==> src/rtl/br_cmp_pipe_pkg.sv <==
// Shared RV32I type definitions used by the branch comparator pipeline.
// Latency: n/a (types, constants and a helper function only).
// Backpressure: n/a.
package rv32i_types;

  // RV32I branch funct3 encodings; 3'b010 and 3'b011 are unused by the ISA.
  typedef enum logic [2:0] {
    BR_BEQ  = 3'b000,
    BR_BNE  = 3'b001,
    BR_BLT  = 3'b100,
    BR_BGE  = 3'b101,
    BR_BLTU = 3'b110,
    BR_BGEU = 3'b111
  } branch_funct3_t;

  localparam int         BR_TAG_W   = 5;
  localparam logic [2:0] BR_F3_ILL0 = 3'b010;
  localparam logic [2:0] BR_F3_ILL1 = 3'b011;

  // Result word carried down the comparator pipeline.
  typedef struct packed {
    logic                br_en;
    logic                mispred;
    logic                illegal;
    logic [BR_TAG_W-1:0] tag;
  } br_res_t;

  // True for the two funct3 values that do not encode a branch.
  function automatic logic br_f3_illegal(input logic [2:0] f3);
    return (f3 == BR_F3_ILL0) || (f3 == BR_F3_ILL1);
  endfunction

endpackage

==> src/rtl/br_cmp_pipe_if.sv <==
// Request/response bundle of the branch comparator pipeline.
// Latency: n/a (wiring only).
// Backpressure: in_ready/out_ready valid-ready pairs on both sides.
interface br_cmp_pipe_if #(
  parameter int WIDTH = 32,
  parameter int TAG_W = 5
);

  logic             in_valid;
  logic             in_ready;
  logic [2:0]       in_cmpop;
  logic [WIDTH-1:0] in_a;
  logic [WIDTH-1:0] in_b;
  logic             in_pred;
  logic [TAG_W-1:0] in_tag;
  logic             out_valid;
  logic             out_ready;
  logic             out_br_en;
  logic             out_mispred;
  logic             out_illegal;
  logic [TAG_W-1:0] out_tag;

  // Requester / result consumer side.
  modport master (
    output in_valid, in_cmpop, in_a, in_b, in_pred, in_tag, out_ready,
    input  in_ready, out_valid, out_br_en, out_mispred, out_illegal, out_tag
  );

  // Comparator side.
  modport slave (
    input  in_valid, in_cmpop, in_a, in_b, in_pred, in_tag, out_ready,
    output in_ready, out_valid, out_br_en, out_mispred, out_illegal, out_tag
  );

endinterface

==> src/rtl/br_cmp_pipe_stage.sv <==
// One valid/ready register slice of the comparator result pipeline.
// Latency: 1 cycle; full throughput (ready looks through to downstream).
// Backpressure: holds its entry while dn_rdy=0; flush and reset drop the entry.
module br_cmp_stage
  import rv32i_types::*;
#(
  parameter type T = br_res_t
) (
  input  logic clk,
  input  logic rst_n,
  input  logic flush,
  input  logic up_vld,
  output logic up_rdy,
  input  T     up_dat,
  output logic dn_vld,
  input  logic dn_rdy,
  output T     dn_dat
);

  logic vld_q;
  T     dat_q;

  // Slice can take a new entry when empty or when its entry leaves this cycle.
  assign up_rdy = !vld_q || dn_rdy;

  // Valid bit and payload register; flush wins over any load.
  always_ff @(posedge clk or negedge rst_n) begin
    if (!rst_n) begin
      vld_q <= 1'b0;
      dat_q <= '0;
    end else if (flush) begin
      vld_q <= 1'b0;
    end else if (up_rdy) begin
      vld_q <= up_vld;
      if (up_vld) begin
        dat_q <= up_dat;
      end
    end
  end

  assign dn_vld = vld_q;
  assign dn_dat = dat_q;

endmodule

==> src/rtl/br_cmp_pipe.sv <==
// Pipelined RV32I branch comparator: outcome, mispredict and illegal-funct3 flags.
// Latency: STAGES cycles from acceptance to out_valid, one result per cycle.
// Backpressure: out_ready=0 freezes the last slice and ripples back to in_ready.
module br_cmp_pipe
  import rv32i_types::*;
#(
  parameter int WIDTH  = 32,
  parameter int STAGES = 1,
  parameter int TAG_W  = BR_TAG_W
) (
  input logic          clk,
  input logic          rst_n,
  input logic          flush,
  br_cmp_pipe_if.slave bus
);

  typedef struct packed {
    logic             br_en;
    logic             mispred;
    logic             illegal;
    logic [TAG_W-1:0] tag;
  } res_t;

  logic [WIDTH-1:0] op_a;
  logic [WIDTH-1:0] op_b;
  logic             eq;
  logic             lt_s;
  logic             lt_u;
  logic             br_en;
  logic             illegal;
  res_t             in_res;

  assign op_a = bus.in_a;
  assign op_b = bus.in_b;

  // Plain WIDTH-bit compares; illegal funct3 forces a not-taken, non-mispredicted result.
  always_comb begin
    eq      = (op_a == op_b);
    lt_s    = ($signed(op_a) < $signed(op_b));
    lt_u    = (op_a < op_b);
    illegal = br_f3_illegal(bus.in_cmpop);
    br_en   = 1'b0;
    case (bus.in_cmpop)
      BR_BEQ:  br_en = eq;
      BR_BNE:  br_en = !eq;
      BR_BLT:  br_en = lt_s;
      BR_BGE:  br_en = !lt_s;
      BR_BLTU: br_en = lt_u;
      BR_BGEU: br_en = !lt_u;
      default: br_en = 1'b0;
    endcase
    in_res.br_en   = br_en;
    in_res.mispred = !illegal && (br_en != bus.in_pred);
    in_res.illegal = illegal;
    in_res.tag     = bus.in_tag;
  end

  // Chain of STAGES slices; each slice's ready looks at the next one (or out_ready).
  for (genvar i = 0; i < STAGES; i++) begin : g_stg
    logic up_vld;
    res_t up_dat;
    logic dn_rdy;
    logic vld;
    res_t dat;
    logic rdy;

    if (i == 0) begin : g_head
      assign up_vld = bus.in_valid;
      assign up_dat = in_res;
    end else begin : g_body
      assign up_vld = g_stg[i-1].vld;
      assign up_dat = g_stg[i-1].dat;
    end

    if (i == STAGES - 1) begin : g_tail
      assign dn_rdy = bus.out_ready;
    end else begin : g_link
      assign dn_rdy = g_stg[i+1].rdy;
    end

    br_cmp_stage #(.T(res_t)) u_stage (
      .clk    (clk),
      .rst_n  (rst_n),
      .flush  (flush),
      .up_vld (up_vld),
      .up_rdy (rdy),
      .up_dat (up_dat),
      .dn_vld (vld),
      .dn_rdy (dn_rdy),
      .dn_dat (dat)
    );
  end

  // in_ready reads 1 during flush; the slices themselves refuse the load.
  assign bus.in_ready    = g_stg[0].rdy || flush;
  assign bus.out_valid   = g_stg[STAGES-1].vld;
  assign bus.out_br_en   = g_stg[STAGES-1].dat.br_en;
  assign bus.out_mispred = g_stg[STAGES-1].dat.mispred;
  assign bus.out_illegal = g_stg[STAGES-1].dat.illegal;
  assign bus.out_tag     = g_stg[STAGES-1].dat.tag;

endmodule

==> src/flat_wrapper.sv <==
// flat-port wrapper written by rule: the top's interface ports become plain ports
module br_cmp_pipe_flat import rv32i_types::*;
#(
  parameter int WIDTH  = 32,
  parameter int STAGES = 1,
  parameter int TAG_W  = BR_TAG_W
)
  (clk, rst_n, flush, bus_in_valid, bus_in_cmpop, bus_in_a, bus_in_b, bus_in_pred, bus_in_tag, bus_out_ready, bus_in_ready, bus_out_valid, bus_out_br_en, bus_out_mispred, bus_out_illegal, bus_out_tag);
  br_cmp_pipe_if #(.WIDTH(WIDTH), .TAG_W(TAG_W)) bus_i ();
  input logic clk;
  input logic rst_n;
  input logic flush;
  input wire logic [$bits(bus_i.in_valid)-1:0] bus_in_valid;
  input wire logic [$bits(bus_i.in_cmpop)-1:0] bus_in_cmpop;
  input wire logic [$bits(bus_i.in_a)-1:0] bus_in_a;
  input wire logic [$bits(bus_i.in_b)-1:0] bus_in_b;
  input wire logic [$bits(bus_i.in_pred)-1:0] bus_in_pred;
  input wire logic [$bits(bus_i.in_tag)-1:0] bus_in_tag;
  input wire logic [$bits(bus_i.out_ready)-1:0] bus_out_ready;
  output wire logic [$bits(bus_i.in_ready)-1:0] bus_in_ready;
  output wire logic [$bits(bus_i.out_valid)-1:0] bus_out_valid;
  output wire logic [$bits(bus_i.out_br_en)-1:0] bus_out_br_en;
  output wire logic [$bits(bus_i.out_mispred)-1:0] bus_out_mispred;
  output wire logic [$bits(bus_i.out_illegal)-1:0] bus_out_illegal;
  output wire logic [$bits(bus_i.out_tag)-1:0] bus_out_tag;
  assign bus_i.in_valid = bus_in_valid;
  assign bus_i.in_cmpop = bus_in_cmpop;
  assign bus_i.in_a = bus_in_a;
  assign bus_i.in_b = bus_in_b;
  assign bus_i.in_pred = bus_in_pred;
  assign bus_i.in_tag = bus_in_tag;
  assign bus_i.out_ready = bus_out_ready;
  assign bus_in_ready = bus_i.in_ready;
  assign bus_out_valid = bus_i.out_valid;
  assign bus_out_br_en = bus_i.out_br_en;
  assign bus_out_mispred = bus_i.out_mispred;
  assign bus_out_illegal = bus_i.out_illegal;
  assign bus_out_tag = bus_i.out_tag;
  br_cmp_pipe #(.WIDTH(WIDTH), .STAGES(STAGES), .TAG_W(TAG_W)) u_core (.clk(clk), .rst_n(rst_n), .flush(flush), .bus(bus_i));
endmodule
==> config.mk <==
export PLATFORM = ihp-sg13g2
export DESIGN_NAME = br_cmp_pipe_flat
export DESIGN_NICKNAME = d
export VERILOG_FILES = /design/src/rtl/br_cmp_pipe_pkg.sv /design/src/rtl/br_cmp_pipe_if.sv /design/src/rtl/br_cmp_pipe_stage.sv /design/src/rtl/br_cmp_pipe.sv /design/src/flat_wrapper.sv
export SDC_FILE = /design/constraint.sdc
export NUM_CORES = 1
export LEC_CHECK = 0
export BUFFER_PORTS_ARGS = -buffer_cell sg13g2_buf_4
export CELL_PAD_IN_SITES_DETAIL_PLACEMENT = 1
export CELL_PAD_IN_SITES_GLOBAL_PLACEMENT = 1
export CORE_MARGIN = 22
export CORE_UTILIZATION = 38
export CTS_CLUSTER_DIAMETER = 50
export DETAILED_ROUTE_END_ITERATION = 7
export GPL_TIMING_DRIVEN = 0
export HOLD_SLACK_MARGIN = 0.08
export PLACE_DENSITY = 0.88
export SYNTH_ARGS = -nofsm -noshare
export SYNTH_HDL_FRONTEND = slang
export SYNTH_SLANG_ARGS = --single-unit
==> constraint.sdc <==
create_clock -name clk -period 5.1 [get_ports clk]
set_clock_uncertainty 0.05 [all_clocks]
set_input_delay 1.53 -clock clk [delete_from_list [all_inputs] [get_ports clk]]
set_output_delay 1.53 -clock clk [all_outputs]
set_load 0.03 [all_outputs]
* Word-level counts from Yosys, hierarchy flattened *
Cells that the tools add are included.

cells by class
  $lt $le $gt $ge = 2
  equal/unequal tests = 9
  multiplexer cells = 3
  bitwise gates (word level) = 1
  reduce and logical (&&, ||, !) cells = 12

operators by type and width
  operator              count
  $lt A32 B32 Y1        2
  $eq A32 B32 Y1        1
  $eq A3 B3 Y1 const B  4
  $eq A3 B2 Y1 const B  2
  $pmux W1 S6           1
  $logic_not A1 Y1      5
  $eq A3 B1 Y1 const B  1
  $logic_not A3 Y1      1
  $logic_or A1 B1 Y1    3
  $reduce_and A3 Y1     1
  $mux W1               2
  $reduce_bool A2 Y1    1
  $logic_and A1 B1 Y1   1
  $ne A1 B1 Y1          1
  $not A1 Y1            1

storage, ports and cells
  register bits after elaboration = 9

* Longest topological paths before layout *
Gate-level depths: netlist (run 1).

  word-level depth = 5
  depth in mapped cells = 10

* Cells and area by module *
Synthesis (run 1) repeated with hierarchy kept, for this count alone.

second synthesis, totals
  cells, all modules = 277
  area total of the unflattened synthesis = 3089.8 um^2

by module, submodules not included
  module        instances  cells each  area an instance (um^2)  seq. area each (um^2)
  br_cmp_pipe   1          254         2433.0                   0.0
  br_cmp_stage  1          23          656.8                    440.9

* Worst setup path after synthesis (run 1) *
No wires, ideal clock.

  path kind = input -> output
  start point = input bus_out_ready
  end point = output bus_in_ready
  arrival time = 1.866 ns
  required time = 3.520 ns
  setup slack = 1.654 ns
  stages on the path = 2
  buffers on the path = 0
  path through = nor2b_1 > nand2b_1

between the ends
  cells in the longest elaborated chain, start to end = 2

RTL lines
  element             RTL line                 text
  start: declaration  flat_wrapper.sv:19       input wire logic [$bits(bus_i.out_ready)-1:0] bus_out_ready;
  $logic_or A1 B1 Y1  br_cmp_pipe_stage.sv:24  assign up_rdy = !vld_q || dn_rdy;
  $logic_or A1 B1 Y1  br_cmp_pipe.sv:95        assign bus.in_ready = g_stg[0].rdy || flush;
  end: declaration    flat_wrapper.sv:20       output wire logic [$bits(bus_i.in_ready)-1:0] bus_in_ready;

No other way between the ends.

* Worst setup path after layout (run 1) *
Same ends and word-level chain as after synthesis.

==> results_dict.tcl, run 1 <==
set metrics [dict create \
    cap_violations 0 \
    synthFlopType "dfrbpq_1" \
    crit_slowest_cell "nor2b_1" \
    dieArea_um2 17700 \
    die_height_um 133 \
    viasPerCell 5.88 \
    outcome "finished, final reports clean" \
    drc_errors 0 \
    cpMostUsedCell "buf_4" \
    vias 2039 \
    place_congestion 0.558 \
    syn_inst 255 \
    crit_family "simple AND/OR/NAND/NOR gates" \
    cts-root-buf "buf_4" \
    ant_nets 0 \
    wl_um 9100 \
    power_density_nw_per_um2 67.5 \
    drtPass1Iterations 4 \
    clkTransAtPathRegs_ps 40 \
    cp_max_fo 4 \
    grt_setup_unrepaired "no" \
    ys_seq_elements 9 \
    wl_per_cell_um 26.2 \
    grt_usage_pct 6.85 \
    p_leak_uw 0.203 \
    avgSynthCellArea_um2 11.8 \
    die_x_um 133 \
    insertion_delay_ps 170 \
    cts-hold-fix-buffers 0 \
    drv_slew 0 \
    antenna_cells 0 \
    hold_path_class "flop to flop" \
    ir_drop_uv 821 \
    cts_buffers 3 \
    end_kind "output port" \
    drive_gt1_share_pct 29.4 \
    hpwl_um 8260 \
    path_class "input port to output port" \
    critical_path_buf_inv_count 2 \
    hold_viol 0 \
    io_buffers 87 \
    synth_cell_types 31 \
    area_delta_synth_final_pct 43.9 \
    final_cell_mix "90 x buf_4, 29 x nor2b_1, 26 x nand2b_1" \
    nets 426 \
    tapCellCount 0 \
    worst_pin_slew_ps 284 \
    cts_setup_buffers 0 \
    num_rows 23 \
    period_share_pct 69.8 \
    drt_iter0_markers 94 \
    crit_required_ps 3520 \
    syn_area_um2 3010 \
    fin_tns_setup_ps 0 \
    hold_ws_ps 272 \
    yosysWarnings 1 \
    start_kind "input port" \
    htreeDepth 1 \
    setup_viol 0 \
    synth_nets 333 \
    design.portCount 88 \
    initial_core_util_pct 38.9 \
    max_freq_ghz 0.281 \
    grt_pass1_wl_um 14100 \
    grt_antenna_before_repair 0 \
    core_area_um2 7720 \
    grt-ovfl-total 0 \
    path_cells "buf_4 > nor2b_1 > nand2b_1 > buf_4" \
    cpPeakStageDelay_ps 160 \
    grt_pass1_vias 2230 \
    clk_path_buf_depth 2 \
    cts_tree "done" \
    crit_arrival_ps 1980 \
    maxSlewHeadroom_pct 88.7 \
    grt_max_degree 9 \
    cts.sinks 9 \
    ys_seq_area_share_pct 14.7 \
    drv_fanout 0 \
    fin_crit_ps 3560 \
    cts_resized 0 \
    layout_commonest_cell "buf_4" \
]
==> registers in the layout (all words and copies together) (netlist names) <==
register and cells:
u_core.g_stg.u_stage.dn_dat 8, u_core.g_stg.u_stage.dn_vld 1
==> cell usage after synthesis (2+ instances only) <==
cell type | instances | area share (%)
nor2b_1 | 29 | 8.8
nor3_1 | 7 | 2.1
mux2_1 | 8 | 4.8
nor4_2 | 6 | 4.3
a22oi_1 | 2 | 0.72
nand2_1 | 17 | 4.1
nor3_2 | 2 | 1.1
xor2_1 | 11 | 5.3
o21ai_1 | 13 | 3.9
dfrbpq_1 | 9 | 15
and2_1 | 5 | 1.5
and3_1 | 4 | 1.7
nand3_1 | 9 | 2.7
nand2b_1 | 26 | 7.8
inv_1 | 23 | 4.2
a221oi_1 | 15 | 7.2
or2_1 | 2 | 0.60
nand4_1 | 9 | 3.3
xnor2_1 | 8 | 3.9
nor4_1 | 8 | 2.9
nor2_1 | 9 | 2.2
or4_1 | 5 | 2.4
a21o_1 | 4 | 1.7
a21oi_1 | 17 | 5.1
==> through the flow <==
stage | util (%) | total power (uW) | instance area (um^2) | instances | setup WS [ps]
2_1_floorplan | - | 184 | 3010 | 255 | 1650
3_3_place_gp | 55.3 | 250 | 4270 | 342 | 1550
3_5_place_dp | 55.4 | 254 | 4280 | 343 | 1550
4_1_cts | 56.0 | 294 | 4330 | 347 | 1550
5_1_grt | 56.0 | 308 | 4330 | 347 | 1510
6_report | 56.0 | 292 | 4330 | 347 | 1540
==> power breakdown <==
| group | internal [uW] | total [uW] | switching (uW) |
|---|---|---|---|
| clock network | 22.1 | 38.8 | 16.5 |
| logic | 74.7 | 139 | 64.6 |
| registers | 110 | 114 | 4.26 |
==> cell families (layout without fill, tap and decap cells) <==
group	after synthesis	in the layout	share of synthesized area, %
buffers and inverters	23	115	4.16
AOI/OAI and AO/OA	51	51	18.7
xor gates and xnor gates	19	19	9.17
DFF	9	9	14.7
muxes	8	8	4.83
and+or+nand+nor	145	145	48.5
==> area by class of cell <==
type,instances,area [um^2]
Clock inverter,1,5.44
Multi-Input combinational cell,223,2440
Fill cell,593,3390
Timing Repair Buffer,88,1270
Clock buffer,3,43.5
Inverter,23,125
Sequential cell,9,441
==> per-layer routing <==
layer	vias up	part of all wire, %	global-route usage (%)	wire length [um]
Metal1	1111	-	-	-
Metal4	0	0.69	0	63
Metal2	908	58	18.4	5250
Metal5	-	0	0	0
Metal3	20	42	10.1	3790
==> worst reg2reg max path: stages, from the launching register on <==
cell and delay (ps):
dfrbpq_1 180, nor2b_1 200, nor2_2 180, mux2_1 170
==> worst paths after layout <==
kind / cells past startpoint / slack (ps) / endpoint / from
setup reg to reg: 3 / 4200 / u_core.g_stg[0].u_stage.dn_dat[3] / u_core.g_stg[0].u_stage.dn_vld
hold reg to reg: 1 / 270 / u_core.g_stg[0].u_stage.dn_dat[1] / u_core.g_stg[0].u_stage.dn_dat[1]
min in group asynchronous: 1 / 1480 / u_core.g_stg[0].u_stage.dn_vld / rst_n
max in group asynchronous: 2 / 3230 / u_core.g_stg[0].u_stage.dn_dat[0] / rst_n
setup / recovery: 4 / 1540 / bus_in_ready / bus_out_ready
hold / removal: 1 / 270 / u_core.g_stg[0].u_stage.dn_dat[1] / u_core.g_stg[0].u_stage.dn_dat[1]
(Power assumes the default switching activity.)
==> run 2: changes to the inputs <==
Settings changed: CORE_UTILIZATION 38 to 36, PLACE_DENSITY 0.88 to 0.84.
Clock period 5.1 ns to 3.6 ns, I/O delays scaled along.
==> run 2 against run 1 <==
Effect of this change:
- sequential power is 41% higher
- routed wire length is 3.4% lower
- sequential share of layout area stayed put
- utilization is 1.5 points lower
- via count is 0.49% lower
- count of clock-buffer cells in the layout stayed put
- setup slack worse by 670 ps
- critical endpoint is now u_core.g_stg[0].u_stage.dn_dat[6]
==> results_dict.tcl, run 2 (same netlist as run 1, synthesis figures left out) <==
set metrics [dict create \
    cts_tree "done" \
    critical_path_buf_inv_count 1 \
    grt_pass1_wl_um 13500 \
    max_freq_ghz 0.367 \
    power_uw 411 \
    num_rows 23 \
    p_leak_uw 0.220 \
    outcome "finished, final reports clean" \
    rr_startpoint "u_core.g_stg[0].u_stage.dn_vld" \
    layout_commonest_cell "buf_4" \
    grt_max_degree 9 \
    worst_pin_slew_ps 286 \
    initial_core_util_pct 37.9 \
    die_height_um 135 \
    cts_setup_buffers 0 \
    cts-hold-fix-buffers 0 \
    grt_util_metal2_pct 16.9 \
    hp-start "u_core.g_stg[0].u_stage.dn_dat[4]" \
    crit_start "bus_in_a[21]" \
    hold_path_class "flop to flop" \
    area_delta_synth_final_pct 43.9 \
    final_cell_mix "90 x buf_4, 29 x nor2b_1, 26 x nand2b_1" \
    grt_antenna_before_repair 0 \
    start_kind "input port" \
    finalNonFillerCells 347 \
    place_congestion 0.551 \
    drive_gt1_share_pct 29.4 \
    cts_buffers 3 \
    cpMostUsedCell "nand4_1" \
    vias 2029 \
    crit_family "simple AND/OR/NAND/NOR gates" \
    largest_reg_flops 8 \
    cts_resized 0 \
    cp_max_fo 6 \
    wl_per_cell_um 25.3 \
    cap_violations 0 \
    use_metal4_pct 0 \
    fin_tns_setup_ps 0 \
    path_cells "buf_4 > xor2_1 > nor4_2 > nand4_1 > nor3_2 > nand2_1 > xnor2_1 > nor2_1 > a221oi_1 > nand4_1 > nand3b_1" \
    drv_slew 0 \
    ant_nets 0 \
    path_class "input port to flop" \
    drc_errors 0 \
    clk_path_buf_depth 2 \
    core_area_um2 7930 \
    grt_pass1_vias 2203 \
    multiInputGateArea_um2 2440 \
    clkTransAtPathRegs_ps 40 \
    die_x_um 135 \
    hold_viol 0 \
    seq_area_um2 441 \
    crit_slowest_cell "nor4_2" \
    placed_cells 343 \
    nFillCells 604 \
    crit_required_ps 3590 \
    cts-root-buf "buf_4" \
    htreeDepth 1 \
    drtPass1Iterations 4 \
    grt_use_metal3_pct 9.82 \
    cpPeakStageDelay_ps 290 \
    fin_crit_ps 2720 \
    antenna_cells 0 \
    grt_setup_unrepaired "no" \
    insertion_delay_ps 170 \
    power_density_nw_per_um2 95.0 \
    wl_um 8790 \
    setup_viol 0 \
    r2r_slack_ps 2720 \
    ir_drop_uv 951 \
    grt-ovfl-total 0 \
    period_share_pct 75.7 \
    nets 426 \
    top_usage_layer "Metal2" \
    dpl-instance-area_um2 4280 \
    grt_usage_pct 6.45 \
    drv_fanout 0 \
    design.portCount 88 \
    end_kind "flop" \
    maxSlewHeadroom_pct 88.6 \
    drt_iter0_markers 57 \
    io_buffers 87 \
    tapCellCount 0 \
    crit_arrival_ps 2720 \
    hpwl_um 7980 \
    dieArea_um2 18300 \
    fin_util_pct 54.6 \
    fin_area_um2 4330 \
    viasPerCell 5.85 \
    cts.sinks 9 \
]
## run 2: final cells by class
cell class / count / share of cell area, %
multi-input combinational: 223 / 56.4
sequential: 9 / 10.2
timing repair buffer: 88 / 29.4
clock buffer: 3 / 1.01
inverter: 23 / 2.89
clock inverter: 1 / 0.126
## run 2: metal layers
layer   part of all wire (%)  routed length (um)  vias up
Metal2                    55                4850      902
Metal5                     0                   0        -
Metal4                  0.25                  22        0
Metal1                     -                   -     1117
Metal3                    45                3920       10
## run 2: worst paths after layout
kind                            depth (start not counted)                           endpoint
worst max-delay path                                   11  u_core.g_stg[0].u_stage.dn_dat[6]
worst min-delay path                                    1  u_core.g_stg[0].u_stage.dn_dat[4]
worst max register to register                          3  u_core.g_stg[0].u_stage.dn_dat[0]
worst min register to register                          1  u_core.g_stg[0].u_stage.dn_dat[4]
max in group asynchronous                               2  u_core.g_stg[0].u_stage.dn_dat[1]
min in group asynchronous                               1     u_core.g_stg[0].u_stage.dn_vld
## run 2: report_power, final
part           internal, uW  switching, uW
logic                   106           90.4
registers               155           5.60
clock network          31.4           22.6
## run 2: stage by stage
step / setup WS, ps / hold slack (ps)
after floorplan: 1050 / 344
after global placement: 755 / 261
after detailed placement: 707 / 262
after CTS: 871 / 276
after global routing: 704 / 278
final: 875 / 274
